### src/rtl/data_ram_dma_if.sv
// Data-RAM bus: req/gnt handshake, read data on rvalid one cycle after the
// granted read, err flagged in the granted cycle.
interface bus_if;
  logic        req;
  logic        we;
  logic [3:0]  be;
  logic [31:0] addr;
  logic [31:0] wdata;
  logic        gnt;
  logic [31:0] rdata;
  logic        rvalid;
  logic        err;

  modport master (
    output req, we, be, addr, wdata,
    input  gnt, rdata, rvalid, err
  );

  modport slave (
    input  req, we, be, addr, wdata,
    output gnt, rdata, rvalid, err
  );
endinterface

### src/rtl/data_ram_dma.sv
// Word-granular DMA over the data-RAM bus: copies a block between two
// data-RAM addresses, or fills a block with a constant pattern.
module data_ram_dma #(
  parameter int unsigned LEN_WIDTH = 16
) (
  input  logic                 clk_i,
  input  logic                 rst_ni,
  input  logic                 start_i,
  input  logic                 mode_i,
  input  logic [31:0]          src_addr_i,
  input  logic [31:0]          dst_addr_i,
  input  logic [LEN_WIDTH-1:0] len_i,
  input  logic [31:0]          fill_data_i,
  output logic                 busy_o,
  output logic                 done_o,
  output logic                 err_o,
  output logic [LEN_WIDTH-1:0] words_done_o,
  bus_if.master                bus
);

  typedef enum logic [2:0] {StIdle, StRd, StRwait, StWr, StDone} state_e;

  state_e                 state_q, state_d;
  logic [31:0]            src_q, src_d;
  logic [31:0]            dst_q, dst_d;
  logic [31:0]            fill_q, fill_d;
  logic [31:0]            buf_q, buf_d;
  logic [LEN_WIDTH-1:0]   rem_q, rem_d;
  logic [LEN_WIDTH-1:0]   words_q, words_d;
  logic                   mode_q, mode_d;
  logic                   err_q, err_d;

  always_ff @(posedge clk_i or negedge rst_ni) begin
    if (!rst_ni) begin
      state_q <= StIdle;
      src_q   <= '0;
      dst_q   <= '0;
      fill_q  <= '0;
      buf_q   <= '0;
      rem_q   <= '0;
      words_q <= '0;
      mode_q  <= 1'b0;
      err_q   <= 1'b0;
    end else begin
      state_q <= state_d;
      src_q   <= src_d;
      dst_q   <= dst_d;
      fill_q  <= fill_d;
      buf_q   <= buf_d;
      rem_q   <= rem_d;
      words_q <= words_d;
      mode_q  <= mode_d;
      err_q   <= err_d;
    end
  end

  // Bus outputs depend only on state and registers, so they stay stable
  // while a request waits for its grant.
  always_comb begin
    state_d   = state_q;
    src_d     = src_q;
    dst_d     = dst_q;
    fill_d    = fill_q;
    buf_d     = buf_q;
    rem_d     = rem_q;
    words_d   = words_q;
    mode_d    = mode_q;
    err_d     = err_q;
    bus.req   = 1'b0;
    bus.we    = 1'b0;
    bus.be    = 4'h0;
    bus.addr  = 32'h0;
    bus.wdata = 32'h0;

    unique case (state_q)
      StIdle: begin
        if (start_i) begin
          src_d   = src_addr_i;
          dst_d   = dst_addr_i;
          rem_d   = len_i;
          mode_d  = mode_i;
          fill_d  = fill_data_i;
          err_d   = 1'b0;
          words_d = '0;
          if (len_i == '0) begin
            state_d = StDone;
          end else if (mode_i) begin
            state_d = StWr;
          end else begin
            state_d = StRd;
          end
        end
      end

      StRd: begin
        bus.req  = 1'b1;
        bus.be   = 4'hF;
        bus.addr = {src_q[31:2], 2'b00};
        if (bus.gnt) begin
          if (bus.err) begin
            err_d   = 1'b1;
            state_d = StDone;
          end else begin
            src_d   = src_q + 32'd4;
            state_d = StRwait;
          end
        end
      end

      StRwait: begin
        if (bus.rvalid) begin
          buf_d   = bus.rdata;
          state_d = StWr;
        end
      end

      StWr: begin
        bus.req   = 1'b1;
        bus.we    = 1'b1;
        bus.be    = 4'hF;
        bus.addr  = {dst_q[31:2], 2'b00};
        bus.wdata = mode_q ? fill_q : buf_q;
        if (bus.gnt) begin
          if (bus.err) begin
            err_d   = 1'b1;
            state_d = StDone;
          end else begin
            dst_d   = dst_q + 32'd4;
            words_d = words_q + LEN_WIDTH'(1);
            rem_d   = rem_q - LEN_WIDTH'(1);
            if (rem_q == LEN_WIDTH'(1)) begin
              state_d = StDone;
            end else if (mode_q) begin
              state_d = StWr;
            end else begin
              state_d = StRd;
            end
          end
        end
      end

      StDone: begin
        state_d = StIdle;
      end

      default: begin
        state_d = StIdle;
      end
    endcase
  end

  assign busy_o       = (state_q == StRd) || (state_q == StRwait) || (state_q == StWr);
  assign done_o       = (state_q == StDone);
  assign err_o        = err_q;
  assign words_done_o = words_q;

endmodule

### src/flat_wrapper.sv
// flat-port wrapper written by rule: the top's interface ports become plain ports
module data_ram_dma_flat 
#(
  parameter int unsigned LEN_WIDTH = 16
)
  (clk_i, rst_ni, start_i, mode_i, src_addr_i, dst_addr_i, len_i, fill_data_i, busy_o, done_o, err_o, words_done_o, bus_req, bus_we, bus_be, bus_addr, bus_wdata, bus_gnt, bus_rdata, bus_rvalid, bus_err);
  bus_if bus_i ();
  input  logic clk_i;
  input  logic rst_ni;
  input  logic start_i;
  input  logic mode_i;
  input  logic [31:0] src_addr_i;
  input  logic [31:0] dst_addr_i;
  input  logic [LEN_WIDTH-1:0] len_i;
  input  logic [31:0] fill_data_i;
  output logic busy_o;
  output logic done_o;
  output logic err_o;
  output logic [LEN_WIDTH-1:0] words_done_o;
  output wire logic [$bits(bus_i.req)-1:0] bus_req;
  output wire logic [$bits(bus_i.we)-1:0] bus_we;
  output wire logic [$bits(bus_i.be)-1:0] bus_be;
  output wire logic [$bits(bus_i.addr)-1:0] bus_addr;
  output wire logic [$bits(bus_i.wdata)-1:0] bus_wdata;
  input wire logic [$bits(bus_i.gnt)-1:0] bus_gnt;
  input wire logic [$bits(bus_i.rdata)-1:0] bus_rdata;
  input wire logic [$bits(bus_i.rvalid)-1:0] bus_rvalid;
  input wire logic [$bits(bus_i.err)-1:0] bus_err;
  assign bus_req = bus_i.req;
  assign bus_we = bus_i.we;
  assign bus_be = bus_i.be;
  assign bus_addr = bus_i.addr;
  assign bus_wdata = bus_i.wdata;
  assign bus_i.gnt = bus_gnt;
  assign bus_i.rdata = bus_rdata;
  assign bus_i.rvalid = bus_rvalid;
  assign bus_i.err = bus_err;
  data_ram_dma #(.LEN_WIDTH(LEN_WIDTH)) u_core (.clk_i(clk_i), .rst_ni(rst_ni), .start_i(start_i), .mode_i(mode_i), .src_addr_i(src_addr_i), .dst_addr_i(dst_addr_i), .len_i(len_i), .fill_data_i(fill_data_i), .busy_o(busy_o), .done_o(done_o), .err_o(err_o), .words_done_o(words_done_o), .bus(bus_i));
endmodule
### config.mk
export PLATFORM = asap7
export DESIGN_NAME = data_ram_dma_flat
export DESIGN_NICKNAME = d
export VERILOG_FILES = /design/src/rtl/data_ram_dma_if.sv /design/src/rtl/data_ram_dma.sv /design/src/flat_wrapper.sv
export SDC_FILE = /design/constraint.sdc
export NUM_CORES = 1
export LEC_CHECK = 0
export ABC_AREA = 1
export ABC_CLOCK_PERIOD_IN_PS = 520
export BUFFER_PORTS_ARGS = -buffer_cell BUFx2_ASAP7_75t_R
export CELL_PAD_IN_SITES_DETAIL_PLACEMENT = 0
export CELL_PAD_IN_SITES_GLOBAL_PLACEMENT = 1
export CORE_MARGIN = 1
export CORE_UTILIZATION = 48
export CORNER = TC
export CTS_CLUSTER_DIAMETER = 15
export CTS_CLUSTER_SIZE = 16
export DETAILED_ROUTE_END_ITERATION = 16
export GPL_TIMING_DRIVEN = 0
export HOLD_SLACK_MARGIN = 5.0
export PLACE_DENSITY = 0.95
export SLEW_MARGIN = 25
export SYNTH_ARGS = -nofsm -noshare
export SYNTH_HDL_FRONTEND = slang
export SYNTH_SLANG_ARGS = --single-unit
### constraint.sdc
# times in ps, capacitances in fF
create_clock -name clk_i -period 520 [get_ports clk_i]
set_input_delay 52 -clock clk_i [delete_from_list [all_inputs] [get_ports clk_i]]
set_output_delay 52 -clock clk_i [all_outputs]
set_load 5 [all_outputs]
Word-level counts from Yosys, hierarchy flattened
Index checks and enable logic that the tools add are counted.
{"block": "word_totals", "regBits": 165, "in_bits": 151, "elab_cells": 77}
{"block": "classes", "addsub": 4, "eq_ne": 13, "n_mux": 37, "n_reduce_logical": 14}
{"cell": "$mux W32", "count": 8}
{"cell": "$pmux W32 S2", "count": 3}
{"cell": "$mux W16", "count": 6}
{"cell": "$add A32 B3 Y32 const B", "count": 2}
{"cell": "$pmux W16 S2", "count": 2}
{"cell": "$mux W3", "count": 8}
{"cell": "$add A16 B1 Y16 const B", "count": 1}
{"cell": "$eq A16 B1 Y1 const B", "count": 1}
{"cell": "$logic_not A16 Y1", "count": 1}
{"cell": "$reduce_and A4 Y1", "count": 4}
{"cell": "$sub A16 B1 Y16 const B", "count": 1}
{"cell": "$ne A2 B2 Y1 const B", "count": 6}
{"cell": "$pmux W3 S4", "count": 1}
{"cell": "$eq A3 B2 Y1 const B", "count": 2}
{"cell": "$reduce_bool A2 Y1", "count": 3}
{"cell": "$mux W1", "count": 5}
{"cell": "$mux W2", "count": 2}
{"cell": "$mux W4", "count": 1}
{"cell": "$ne A2 B1 Y1 const B", "count": 2}
{"cell": "$reduce_and A2 Y1", "count": 2}
{"cell": "$eq A3 B1 Y1 const B", "count": 1}
{"cell": "$eq A3 B3 Y1 const B", "count": 1}
{"cell": "$logic_not A3 Y1", "count": 1}
{"cell": "$logic_or A1 B1 Y1", "count": 2}
{"cell": "2 further kinds", "count": 2}

Depth between registers and ports, before layout
Gate-level depths: netlist of run 1.
{"block": "logic_depth", "ltp_word": 5, "ltp_mapped": 10, "ltp_nobuf": 9}

Least setup slack after synthesis of run 1
No wires, ideal clock.
{"block": "synth_path", "path_kind": "register -> output", "start": "register u_core.state_q[2]", "end": "output port bus_addr[21]", "stages_incl_launch_ff": 8, "arrival_ps": 269.5, "slack_ps": 198.5, "cell_sequence": "DFFASRHQNx1 > INVx2 > NOR2x2 > NAND2x2 > BUFx2 > BUFx3 > NOR2x1 > AO21x1"}
{"block": "synth_via", "elab_chain_len": 2, "word_cells_on_any_way": 3, "cone_classes": "2 x eq/ne; 1 x mux"}
{"element": "start, declared", "line_no": "data_ram_dma.sv:23", "source": "state_e state_q, state_d;"}
{"element": "start signal, assigned", "line_no": "data_ram_dma.sv:35", "source": "state_q <= StIdle;"}
{"element": "start signal, assigned", "line_no": "data_ram_dma.sv:45", "source": "state_q <= state_d;"}
{"element": "$eq A3 B2 Y1 or $eq A3 B1 Y1 (tied branches)", "line_no": "data_ram_dma.sv:75", "source": "unique case (state_q)"}
{"element": "$pmux W32 S2 (*)", "line_no": "data_ram_dma.sv:75"}
{"element": "end, declared", "line_no": "flat_wrapper.sv:23", "source": "output wire logic [$bits(bus_i.addr)-1:0] bus_addr;"}
Mark *: on every way between the ends. The rest lies on a longest branch, timed or not.

Worst setup path after layout of run 1
{"block": "layout_path", "start": "register u_core.state_q[1]", "end": "output port bus_addr[24]"}
The elaborated chain is that of the path after synthesis.

==> results of run 1 <==
cell usage after synthesis, types with 3 or more instances:
cell type and n:
DFFASRHQNx1 161, AO22x1 7, NAND2x2 9, NOR2x2 3, AO221x1 13, OAI22x1 3, OR4x1 4, NAND3x1 17
BUFx3 12, AO21x1 140, OR2x2 4, OA21x2 35, NOR2x1 215, AOI21x1 48, NAND2x1 145, INVx1 132
BUFx2 65, INVx2 5, BUFx6f 4, AND4x1 5, AND3x1 66, AOI22x1 34, NOR3x1 5, AND2x2 73
OR3x1 9, XOR2x2 22, OAI21x1 58
layout make-up:
cell class | count | area (um2)
Fill cell | 1821 | 125
Multi-Input combinational cell | 921 | 91.9
Sequential cell | 161 | 61.0
Timing Repair Buffer | 446 | 33.3
Tie cell | 163 | 7.13
Buffer | 81 | 6.37
Inverter | 139 | 6.21
Tap cell | 136 | 3.97
Clock buffer | 20 | 3.92
Clock inverter | 10 | 1.34
worst max-delay path by stage:
| stage | start | to | slack, ps | depth (start not counted) |
|---|---|---|---|---|
| floorplan | u_core.state_q[2] | bus_addr[21] | 199 | 7 |
| global placement | u_core.state_q[1] | bus_addr[25] | 147 | 7 |
| detailed placement | u_core.state_q[1] | bus_addr[24] | 146 | 7 |
| CTS | u_core.state_q[1] | bus_addr[24] | 49 | 7 |
| global route | u_core.state_q[1] | bus_addr[22] | 35 | 7 |
| finish | u_core.state_q[1] | bus_addr[24] | 48 | 7 |
layer usage:
metal / share of wire [%] / vias to the layer above / routed length [um] / GRT usage (%)
M2: 35 / 7619 / 1540 / 30.1
M3: 48 / 1148 / 2120 / 25.1
M1: - / 5316 / - / -
M5: 3.7 / 2 / 164 / 3.47
M4: 13 / 176 / 581 / 3.02
M6: 0 / 0 / 0 / 0
M7: 0 / - / 0 / 0
flip-flops by register name, summed over array words and instances (netlist names):
name                 flops
u_core.fill_q           32
u_core.buf_q            32
u_core.rem_q            16
u_core.dst_q            30
u_core.src_q            30
u_core.state_q           3
u_core.words_done_o     16
u_core.mode_q            1
u_core.err_o             1
worst reg2reg max path, stage by stage, from the launching register on:
cell and delay, ps:
DFFASRHQNx1 86, AND3x4 46, NAND2x2 15, INVx3 21, BUFx3 40, BUFx2 51, AOI22x1 33, OAI21x1 12
cells by family (layout without fill, tap and decap cells):
kind of cell	Yosys count	after routing	synth area share, %
AOI/OAI and AO/OA	339	339	22.1
buffers and inverters	220	696	7.60
DFF	161	161	36.9
and+or+nand+nor	558	558	31.0
xor gates and xnor gates	24	24	2.32
other	2	163	0.0528
where the power goes:
part	internal [mW]	switching (mW)	total, mW	leakage (nW)
clock	0.165	0.152	0.317	6.92
combinational	0.645	0.947	1.59	120
sequential	0.581	0.159	0.739	27.3
total	1.39	1.26	2.65	154
per-stage QoR:
stage	cells	instance area, um2	worst slack [ps]	util [%]
2_1_floorplan	1465	173	199	-
3_3_place_gp	1833	193	147	56.9
3_5_place_dp	1835	194	146	57.2
4_1_cts	2070	215	49.3	63.1
5_1_grt	2077	215	35.3	63.3
6_report	2077	215	47.5	63.3
repair_timing:
item,in CTS,in global routing
setup buffers,0,0
hold endpoints to repair,178,7
endpoints found under the setup margin,0,0
hold buffers,205,7
==> flow_metrics.env, run 1 <==
export IMPL_status="completed"
export IMPL_grt_pass1_vias=13100
export IMPL_ios=240
export IMPL_drive_gt1_share_pct=36.9
export IMPL_grt_pass1_wl_um=6820
export IMPL_total_power_mw=2.65
export IMPL_area_growth_pct=30.0
export IMPL_fp_dieArea_um2=423
export IMPL_min_period_over_period_pct=90.9
export IMPL_htreeDepth=4
export IMPL_r2r_setup_slack_ps=192
export IMPL_grt_max_degree=62
export IMPL_layout_common_cells="BUFx2 (508), NOR2x1 (215), DFFASRHQNx1 (161), TIEHIx1 (161), NAND2x1 (145)"
export IMPL_ant_nets=0
export IMPL_synth_main_ff_cell="DFFASRHQNx1"
export IMPL_maxSlewHeadroom_pct=40.2
export IMPL_chipWidth_um=20.6
export IMPL_antenna_cells=0
export IMPL_arrival_ps=420
export IMPL_setup_viol=0
export IMPL_max_cap_violations=0
export IMPL_min_path_type="in2reg"
export IMPL_syn_avg_cell_area_um2=0.127
export IMPL_grt_overflow_total=0
export IMPL_seq_area_frac_synth_pct=36.9
export IMPL_cts_resized=0
export IMPL_drtIter0Drc=287
export IMPL_critPathBufInv=4
export IMPL_yosys_area_top_type="DFFASRHQNx1"
export IMPL_clk_latency_ps=90
export IMPL_design_core_area_um2=340
export IMPL_worstMarginPinSlew_ps=191
export IMPL_rr_worst_depth=7
export IMPL_crit_chain="BUFx2, NAND2x2, BUFx2, BUFx3, NOR2x1, AO21x1, BUFx2"
export IMPL_setup_tns_ps=0
export IMPL_max_stage_delay_ps=77
export IMPL_critPathTopFamily="buffers and inverters"
export IMPL_synth_seq_cells=161
export IMPL_worstPathRequired_ps=468
export IMPL_grt_usage_pct=12.6
export IMPL_synth_area_leaders="DFFASRHQNx1 (37%), NOR2x1 (11%), NAND2x1 (7.7%), AO21x1 (7.4%), OAI21x1 (4.1%)"
export IMPL_synth_top_area_share_pct=36.9
export IMPL_numPortBuffers=232
export IMPL_cpMostUsedCell="BUFx2"
export IMPL_min_to="u_core.src_q[11]"
export IMPL_clock_path_buffers=2
export IMPL_slowest_stage="DFFASRHQNx1"
export IMPL_vias=14300
export IMPL_std_cell_rows=68
export IMPL_gp_congestion=0.610
export IMPL_via_per_inst=6.87
export IMPL_tritoncts="done"
export IMPL_end_kind="output port"
export IMPL_path_clk_slew_ps=17
export IMPL_min_period_ps=472
export IMPL_drt_total_wl_um=4410
export IMPL_slew_violations=0
export IMPL_die_y_um=20.6
export IMPL_p_leak_nw=154
export IMPL_whs_ps=9.51
export IMPL_worstSetupPathType="reg2out"
export IMPL_ir_drop_mv=4.42
export IMPL_path_max_fanout=10
export IMPL_fin_worst_skew_ps=8.08
export IMPL_reg2reg_to="u_core.dst_q[27]"
export IMPL_cp_start_kind="flip-flop"
export IMPL_nNetsFinal=2081
export IMPL_ys_types=34
export IMPL_netlist_instances=1304
export IMPL_rsz0062_at_grt="no"
export IMPL_async_flop_share_pct=100
export IMPL_start_util_pct=48.7
export IMPL_min_delay_path_depth=4
export IMPL_first_pass_iters=4
export IMPL_wl_per_cell_um=2.12
export IMPL_fmax_mhz=2120
export IMPL_cellPowerDensity_nw_per_um2=12300
export IMPL_yosysWarnings=1
export IMPL_cts_root_buf="BUFx4"
export IMPL_cts_sinks=161
export IMPL_drc=0
export IMPL_dp_hpwl_um=3320
export IMPL_worstHoldStart="src_addr_i[11]"
export IMPL_layout_commonest_cell="BUFx2"
export IMPL_hold_violations=0
export IMPL_syn_area_um2=166
export IMPL_reg2reg_from="u_core.state_q[0]"
export IMPL_cts_buffers=17
(Power assumes the default switching activity.)
==> inputs of run 2 (changes only) <==
Settings changed: ABC_CLOCK_PERIOD_IN_PS 520 to 410, CORE_UTILIZATION 48 to 40, PLACE_DENSITY 0.95 to 0.89.
Clock period 520 ps to 410 ps, I/O delays scaled along.
==> flow_metrics.env, run 2 (synthesis gave the netlist of run 1 again) <==
export IMPL_grt_usage_pct=11.5
export IMPL_path_max_fanout=10
export IMPL_setup_tns_ps=0
export IMPL_clock_path_buffers=2
export IMPL_wl_m4_um=542
export IMPL_design_core_area_um2=411
export IMPL_drtIter0Drc=311
export IMPL_cpMostUsedCell="BUFx6f"
export IMPL_std_cell_rows=75
export IMPL_maxSlewHeadroom_pct=72.1
export IMPL_cts_sinks=161
export IMPL_gp_congestion=0.600
export IMPL_via_per_inst=6.64
export IMPL_worstSetupPathType="reg2out"
export IMPL_reg2reg_from="u_core.state_q[1]"
export IMPL_fillCellCount=2134
export IMPL_min_path_type="in2reg"
export IMPL_min_period_over_period_pct=96.7
export IMPL_p_leak_nw=166
export IMPL_crit_chain="INVx2, NOR2x2, NAND2x2, BUFx6f, BUFx6f, NOR2x1, AO21x1, BUFx2"
export IMPL_ir_drop_mv=5.18
export IMPL_wl_per_cell_um=2.12
export IMPL_antenna_cells=0
export IMPL_dp_hpwl_um=3510
export IMPL_drive_gt1_share_pct=41.0
export IMPL_r2r_setup_slack_ps=59
export IMPL_hold_violations=0
export IMPL_min_delay_path_depth=6
export IMPL_nNetsFinal=2211
export IMPL_path_clk_slew_ps=18
export IMPL_grt_overflow_total=0
export IMPL_min_to="u_core.src_q[24]"
export IMPL_reg2reg_to="u_core.dst_q[30]"
export IMPL_worstMarginPinSlew_ps=89.4
export IMPL_fmax_mhz=2520
export IMPL_multi_input_area_um2=92.0
export IMPL_arrival_ps=355
export IMPL_final_util_pct=55.2
export IMPL_cp_start_kind="flip-flop"
export IMPL_critPathTopFamily="buffers and inverters"
export IMPL_min_period_ps=396
export IMPL_cellPowerDensity_nw_per_um2=15600
export IMPL_cts_buffers=17
export IMPL_layout_commonest_cell="BUFx2"
export IMPL_wl_m2_um=1660
export IMPL_worstHoldStart="src_addr_i[24]"
export IMPL_ios=240
export IMPL_clk_latency_ps=90
export IMPL_numPortBuffers=232
export IMPL_start_util_pct=40.3
export IMPL_status="completed"
export IMPL_htreeDepth=4
export IMPL_area_growth_pct=37.1
export IMPL_drt_total_wl_um=4710
export IMPL_rr_worst_depth=9
export IMPL_chipWidth_um=22.3
export IMPL_tritoncts="done"
export IMPL_wl_m3_um=2330
export IMPL_grt_max_degree=59
export IMPL_max_stage_delay_ps=66
export IMPL_worstPathRequired_ps=369
export IMPL_end_kind="output port"
export IMPL_die_y_um=22.3
export IMPL_regArea_um2=61.0
export IMPL_vias=14800
export IMPL_critPathBufInv=4
export IMPL_reg_top3="u_core.buf_q (32), u_core.fill_q (32)"
export IMPL_cts_root_buf="BUFx4"
export IMPL_fin_worst_skew_ps=6.62
export IMPL_max_cap_violations=0
export IMPL_layout_common_cells="BUFx2 (624), NOR2x1 (213), DFFASRHQNx1 (161), TIEHIx1 (161), NAND2x1 (145)"
export IMPL_slew_violations=0
export IMPL_highest_layer="M5"
export IMPL_ant_nets=0
export IMPL_grt_pass1_wl_um=7310
export IMPL_slowest_stage="DFFASRHQNx1"
export IMPL_rsz0062_at_grt="no"
export IMPL_first_pass_iters=4
export IMPL_setup_viol=0
export IMPL_fp_dieArea_um2=499
export IMPL_grt_pass1_vias=14000
export IMPL_drc=0
==> run 2: layer usage <==
metal | vias up | global-route usage [%]
M6 | 0 | 0
M7 | - | 0
M4 | 184 | 2.78
M2 | 7981 | 26.3
M5 | 0 | 3.28
M1 | 5578 | -
M3 | 1018 | 23.6
==> run 2: per-stage QoR <==
stage | cells | total power [mW] | setup slack [ps] | cell area (um2) | hold slack (ps)
finish | 2223 | 3.53 | 13.7 | 227 | 8.31
global route | 2223 | 3.65 | 0.181 | 227 | 5.28
CTS | 2209 | 3.50 | -5.56 | 225 | 5.05
detailed placement | 1849 | 2.93 | 47.2 | 195 | 47.0
global placement | 1847 | 2.90 | 46.0 | 194 | 58.0
floorplan | 1465 | 2.54 | 99.5 | 173 | 19.8
==> run 2: final cells by class <==
class                   count  share of cell area [%]
plain buffers              81                    2.97
clock buffers              20                    1.68
clock inverters            12                    1.07
inverters                 139                    2.74
multi-input cells         921                    40.5
flip-flops and latches    161                    26.9
well taps                 150                    1.93
tie cells                 163                    3.14
repair buffers            576                    19.1
==> run 2: worst register-to-register path, delay by kind of cell, from the launching register on <==
family	cells	stage delay, ps
buffers and inverters	5	168
AND/OR/NAND/NOR	2	49
AO/OA/AOI/OAI	2	38
flip-flops	1	75
==> run 2: worst max path at each step <==
stage | from | slack, ps | endpoint | cells after the start
6_report | u_core.state_q[2] | 14 | bus_addr[21] | 8
5_1_grt | u_core.state_q[0] | 0.2 | bus_wdata[27] | 8
4_1_cts | u_core.state_q[1] | -6 | bus_addr[24] | 7
3_5_place_dp | u_core.state_q[1] | 47 | bus_addr[25] | 7
3_3_place_gp | u_core.state_q[1] | 46 | bus_addr[25] | 7
2_1_floorplan | u_core.state_q[2] | 100 | bus_addr[21] | 7
==> run 2: timing repair <==
action / 4_1_cts / 5_1_grt
setup buffers: 5 / 3
resized for setup: 10 / 7
endpoints found under the hold margin: 199 / 9
hold buffers: 323 / 9
setup endpoints to repair: 37 / 31
pin swaps: 0 / 1
==> run 2: where the power goes <==
group          leakage (nW)  switching (mW)  internal (mW)
logic                   132            1.25          0.924
clock network          7.40           0.215          0.212
registers              27.3           0.198          0.736
total                   166            1.66           1.87
==> inputs of run 3 (changes only) <==
Settings changed: GPL_ROUTABILITY_DRIVEN set to 0, RECOVER_POWER set to 25, SLEW_MARGIN 25 to not set.
==> flow_metrics.env, run 3 (synthesis gave the netlist of run 1 again) <==
export IMPL_ios=240
export IMPL_path_clk_slew_ps=18
export IMPL_design_core_area_um2=411
export IMPL_dp_cells=1849
export IMPL_grt_pass1_vias=14000
export IMPL_setup_viol=0
export IMPL_worstSetupPathType="reg2out"
export IMPL_chipWidth_um=22.3
export IMPL_switching_share_pct=46.7
export IMPL_p_leak_nw=166
export IMPL_slowest_stage="DFFASRHQNx1"
export IMPL_reg_top3="u_core.buf_q (32), u_core.fill_q (32)"
export IMPL_worstHoldStart="src_addr_i[24]"
export IMPL_arrival_ps=354
export IMPL_nNetsFinal=2221
export IMPL_fillCellCount=2129
export IMPL_fp_dieArea_um2=499
export IMPL_crit_chain="BUFx6f, INVx2, AND3x1, BUFx4f, BUFx6f, BUFx3, AND2x2, BUFx2"
export IMPL_area_growth_pct=36.8
export IMPL_ant_nets=0
export IMPL_drive_gt1_share_pct=41.3
export IMPL_status="finished, violations left"
export IMPL_cp_start_kind="flip-flop"
export IMPL_drt_total_wl_um=4680
export IMPL_fin_cells=2233
export IMPL_worstMarginPinSlew_ps=337
export IMPL_numPortBuffers=232
export IMPL_clk_latency_ps=94
export IMPL_max_stage_delay_ps=61
export IMPL_p_switching_mw=1.66
export IMPL_fin_worst_skew_ps=10.5
export IMPL_comb_power_share_pct=61.1
export IMPL_wl_m3_um=2300
export IMPL_min_period_over_period_pct=96.3
export IMPL_end_kind="output port"
export IMPL_fmax_mhz=2530
export IMPL_via_per_inst=6.55
export IMPL_hold_violations=0
export IMPL_grt_overflow_total=0
export IMPL_tritoncts="done"
export IMPL_critPathBufInv=6
export IMPL_maxSlewHeadroom_pct=-5.29
export IMPL_dp_hpwl_um=3510
export IMPL_critPathTopFamily="buffers and inverters"
export IMPL_p_seq_share_pct=26.3
export IMPL_reg2reg_from="u_core.state_q[1]"
export IMPL_crit_start="u_core.state_q[0]"
export IMPL_cts_root_buf="BUFx4"
export IMPL_first_pass_iters=4
export IMPL_worstPathRequired_ps=369
export IMPL_htreeDepth=4
export IMPL_p_clk_share_pct=12.6
export IMPL_layout_commonest_cell="BUFx2"
export IMPL_grt_pass1_wl_um=7290
export IMPL_ir_drop_mv=5.81
export IMPL_cellPowerDensity_nw_per_um2=15700
export IMPL_drtIter0Drc=249
export IMPL_vias=14600
export IMPL_setup_tns_ps=0
export IMPL_antenna_cells=0
export IMPL_die_y_um=22.3
export IMPL_violations="max-slew violations"
export IMPL_cts_sinks=161
export IMPL_std_cell_rows=75
export IMPL_rsz0062_at_grt="no"
export IMPL_clock_path_buffers=2
export IMPL_grt_max_degree=63
export IMPL_cts_buffers=17
export IMPL_slew_violations=27
export IMPL_cpMostUsedCell="BUFx6f"
export IMPL_total_power_mw=3.56
export IMPL_wl_m4_um=547
export IMPL_grt_usage_pct=11.4
export IMPL_path_max_fanout=10
export IMPL_highest_layer="M7"
export IMPL_max_cap_violations=0
export IMPL_drc=0
export IMPL_min_path_type="in2reg"
export IMPL_wl_m2_um=1660
export IMPL_p_int_mw=1.90
export IMPL_layout_common_cells="BUFx2 (634), NOR2x1 (212), DFFASRHQNx1 (161), TIEHIx1 (161), NAND2x1 (145)"
export IMPL_wl_per_cell_um=2.09
export IMPL_whs_ps=8.63
export IMPL_start_util_pct=40.3
export IMPL_min_period_ps=395
run 3: cell types whose count changed in the layout (fill, tap and decap cells not counted), moves of 2 or more:
cell,delta
BUFx10,+3
BUFx2,+10
BUFx12f,-2
CKINVDCx5p33,-3
BUFx24,-2
BUFx3,+3
INVx6,+3
run 3: layout make-up:
class	instances	area (um2)	share of cell area, %
multi-input combinational	921	92.0	40.6
sequential	161	61.0	27.0
timing repair buffer	587	43.0	19.0
tie	163	7.13	3.15
buffer	80	6.69	2.96
inverter	139	6.21	2.74
tap	150	4.37	1.93
clock buffer	21	4.18	1.85
clock inverter	11	1.75	0.773
run 3: worst paths after layout:
kind | cells after the start | endpoint | slack [ps]
max in group asynchronous | 5 | u_core.src_q[18] | 251
setup / recovery | 8 | bus_wdata[23] | 15
min in group asynchronous | 5 | u_core.words_done_o[12] | 37
setup reg to reg | 10 | u_core.dst_q[30] | 49
hold / removal | 6 | u_core.src_q[24] | 9
hold reg to reg | 1 | u_core.words_done_o[7] | 58
run 3: power by group through the flow:
stage | Sequential (mW) | Clock [mW] | Combinational [mW]
floorplan | 0.920 | 0 | 1.62
global placement | 0.943 | 0 | 1.96
detailed placement | 0.946 | 0 | 1.98
CTS | 0.932 | 0.450 | 2.14
global route | 0.948 | 0.464 | 2.27
finish | 0.934 | 0.447 | 2.17
run 3: routing by layer:
metal | vias to the layer above | GRT usage (%)
M7 | - | 0
M6 | 2 | 0
M5 | 2 | 3.33
M4 | 163 | 3.14
M3 | 1020 | 23.2
M2 | 7852 | 25.9
M1 | 5598 | -
run 3: tightest hold or removal path: stages:
cell and delay [ps]:
BUFx2 15, BUFx2 18, NAND2x1 12, NAND2x1 10, AOI21x1 9, AOI21x1 9
run 3: repair_timing:
item | CTS | global route
hold buffers | 324 | 17
endpoints found under the hold margin | 189 | 17
setup buffers | 6 | 6
resized for setup | 12 | 7
setup endpoints to repair | 37 | 29
pin swaps | 1 | 1
run 3: stage by stage:
stage | area (um2) | util, % | setup slack (ps)
floorplan | 173 | - | 99.5
global placement | 194 | 47.2 | 46.0
detailed placement | 195 | 47.4 | 46.3
CTS | 225 | 54.8 | 1.55
global route | 226 | 55.1 | 0.507
finish | 226 | 55.1 | 15.2
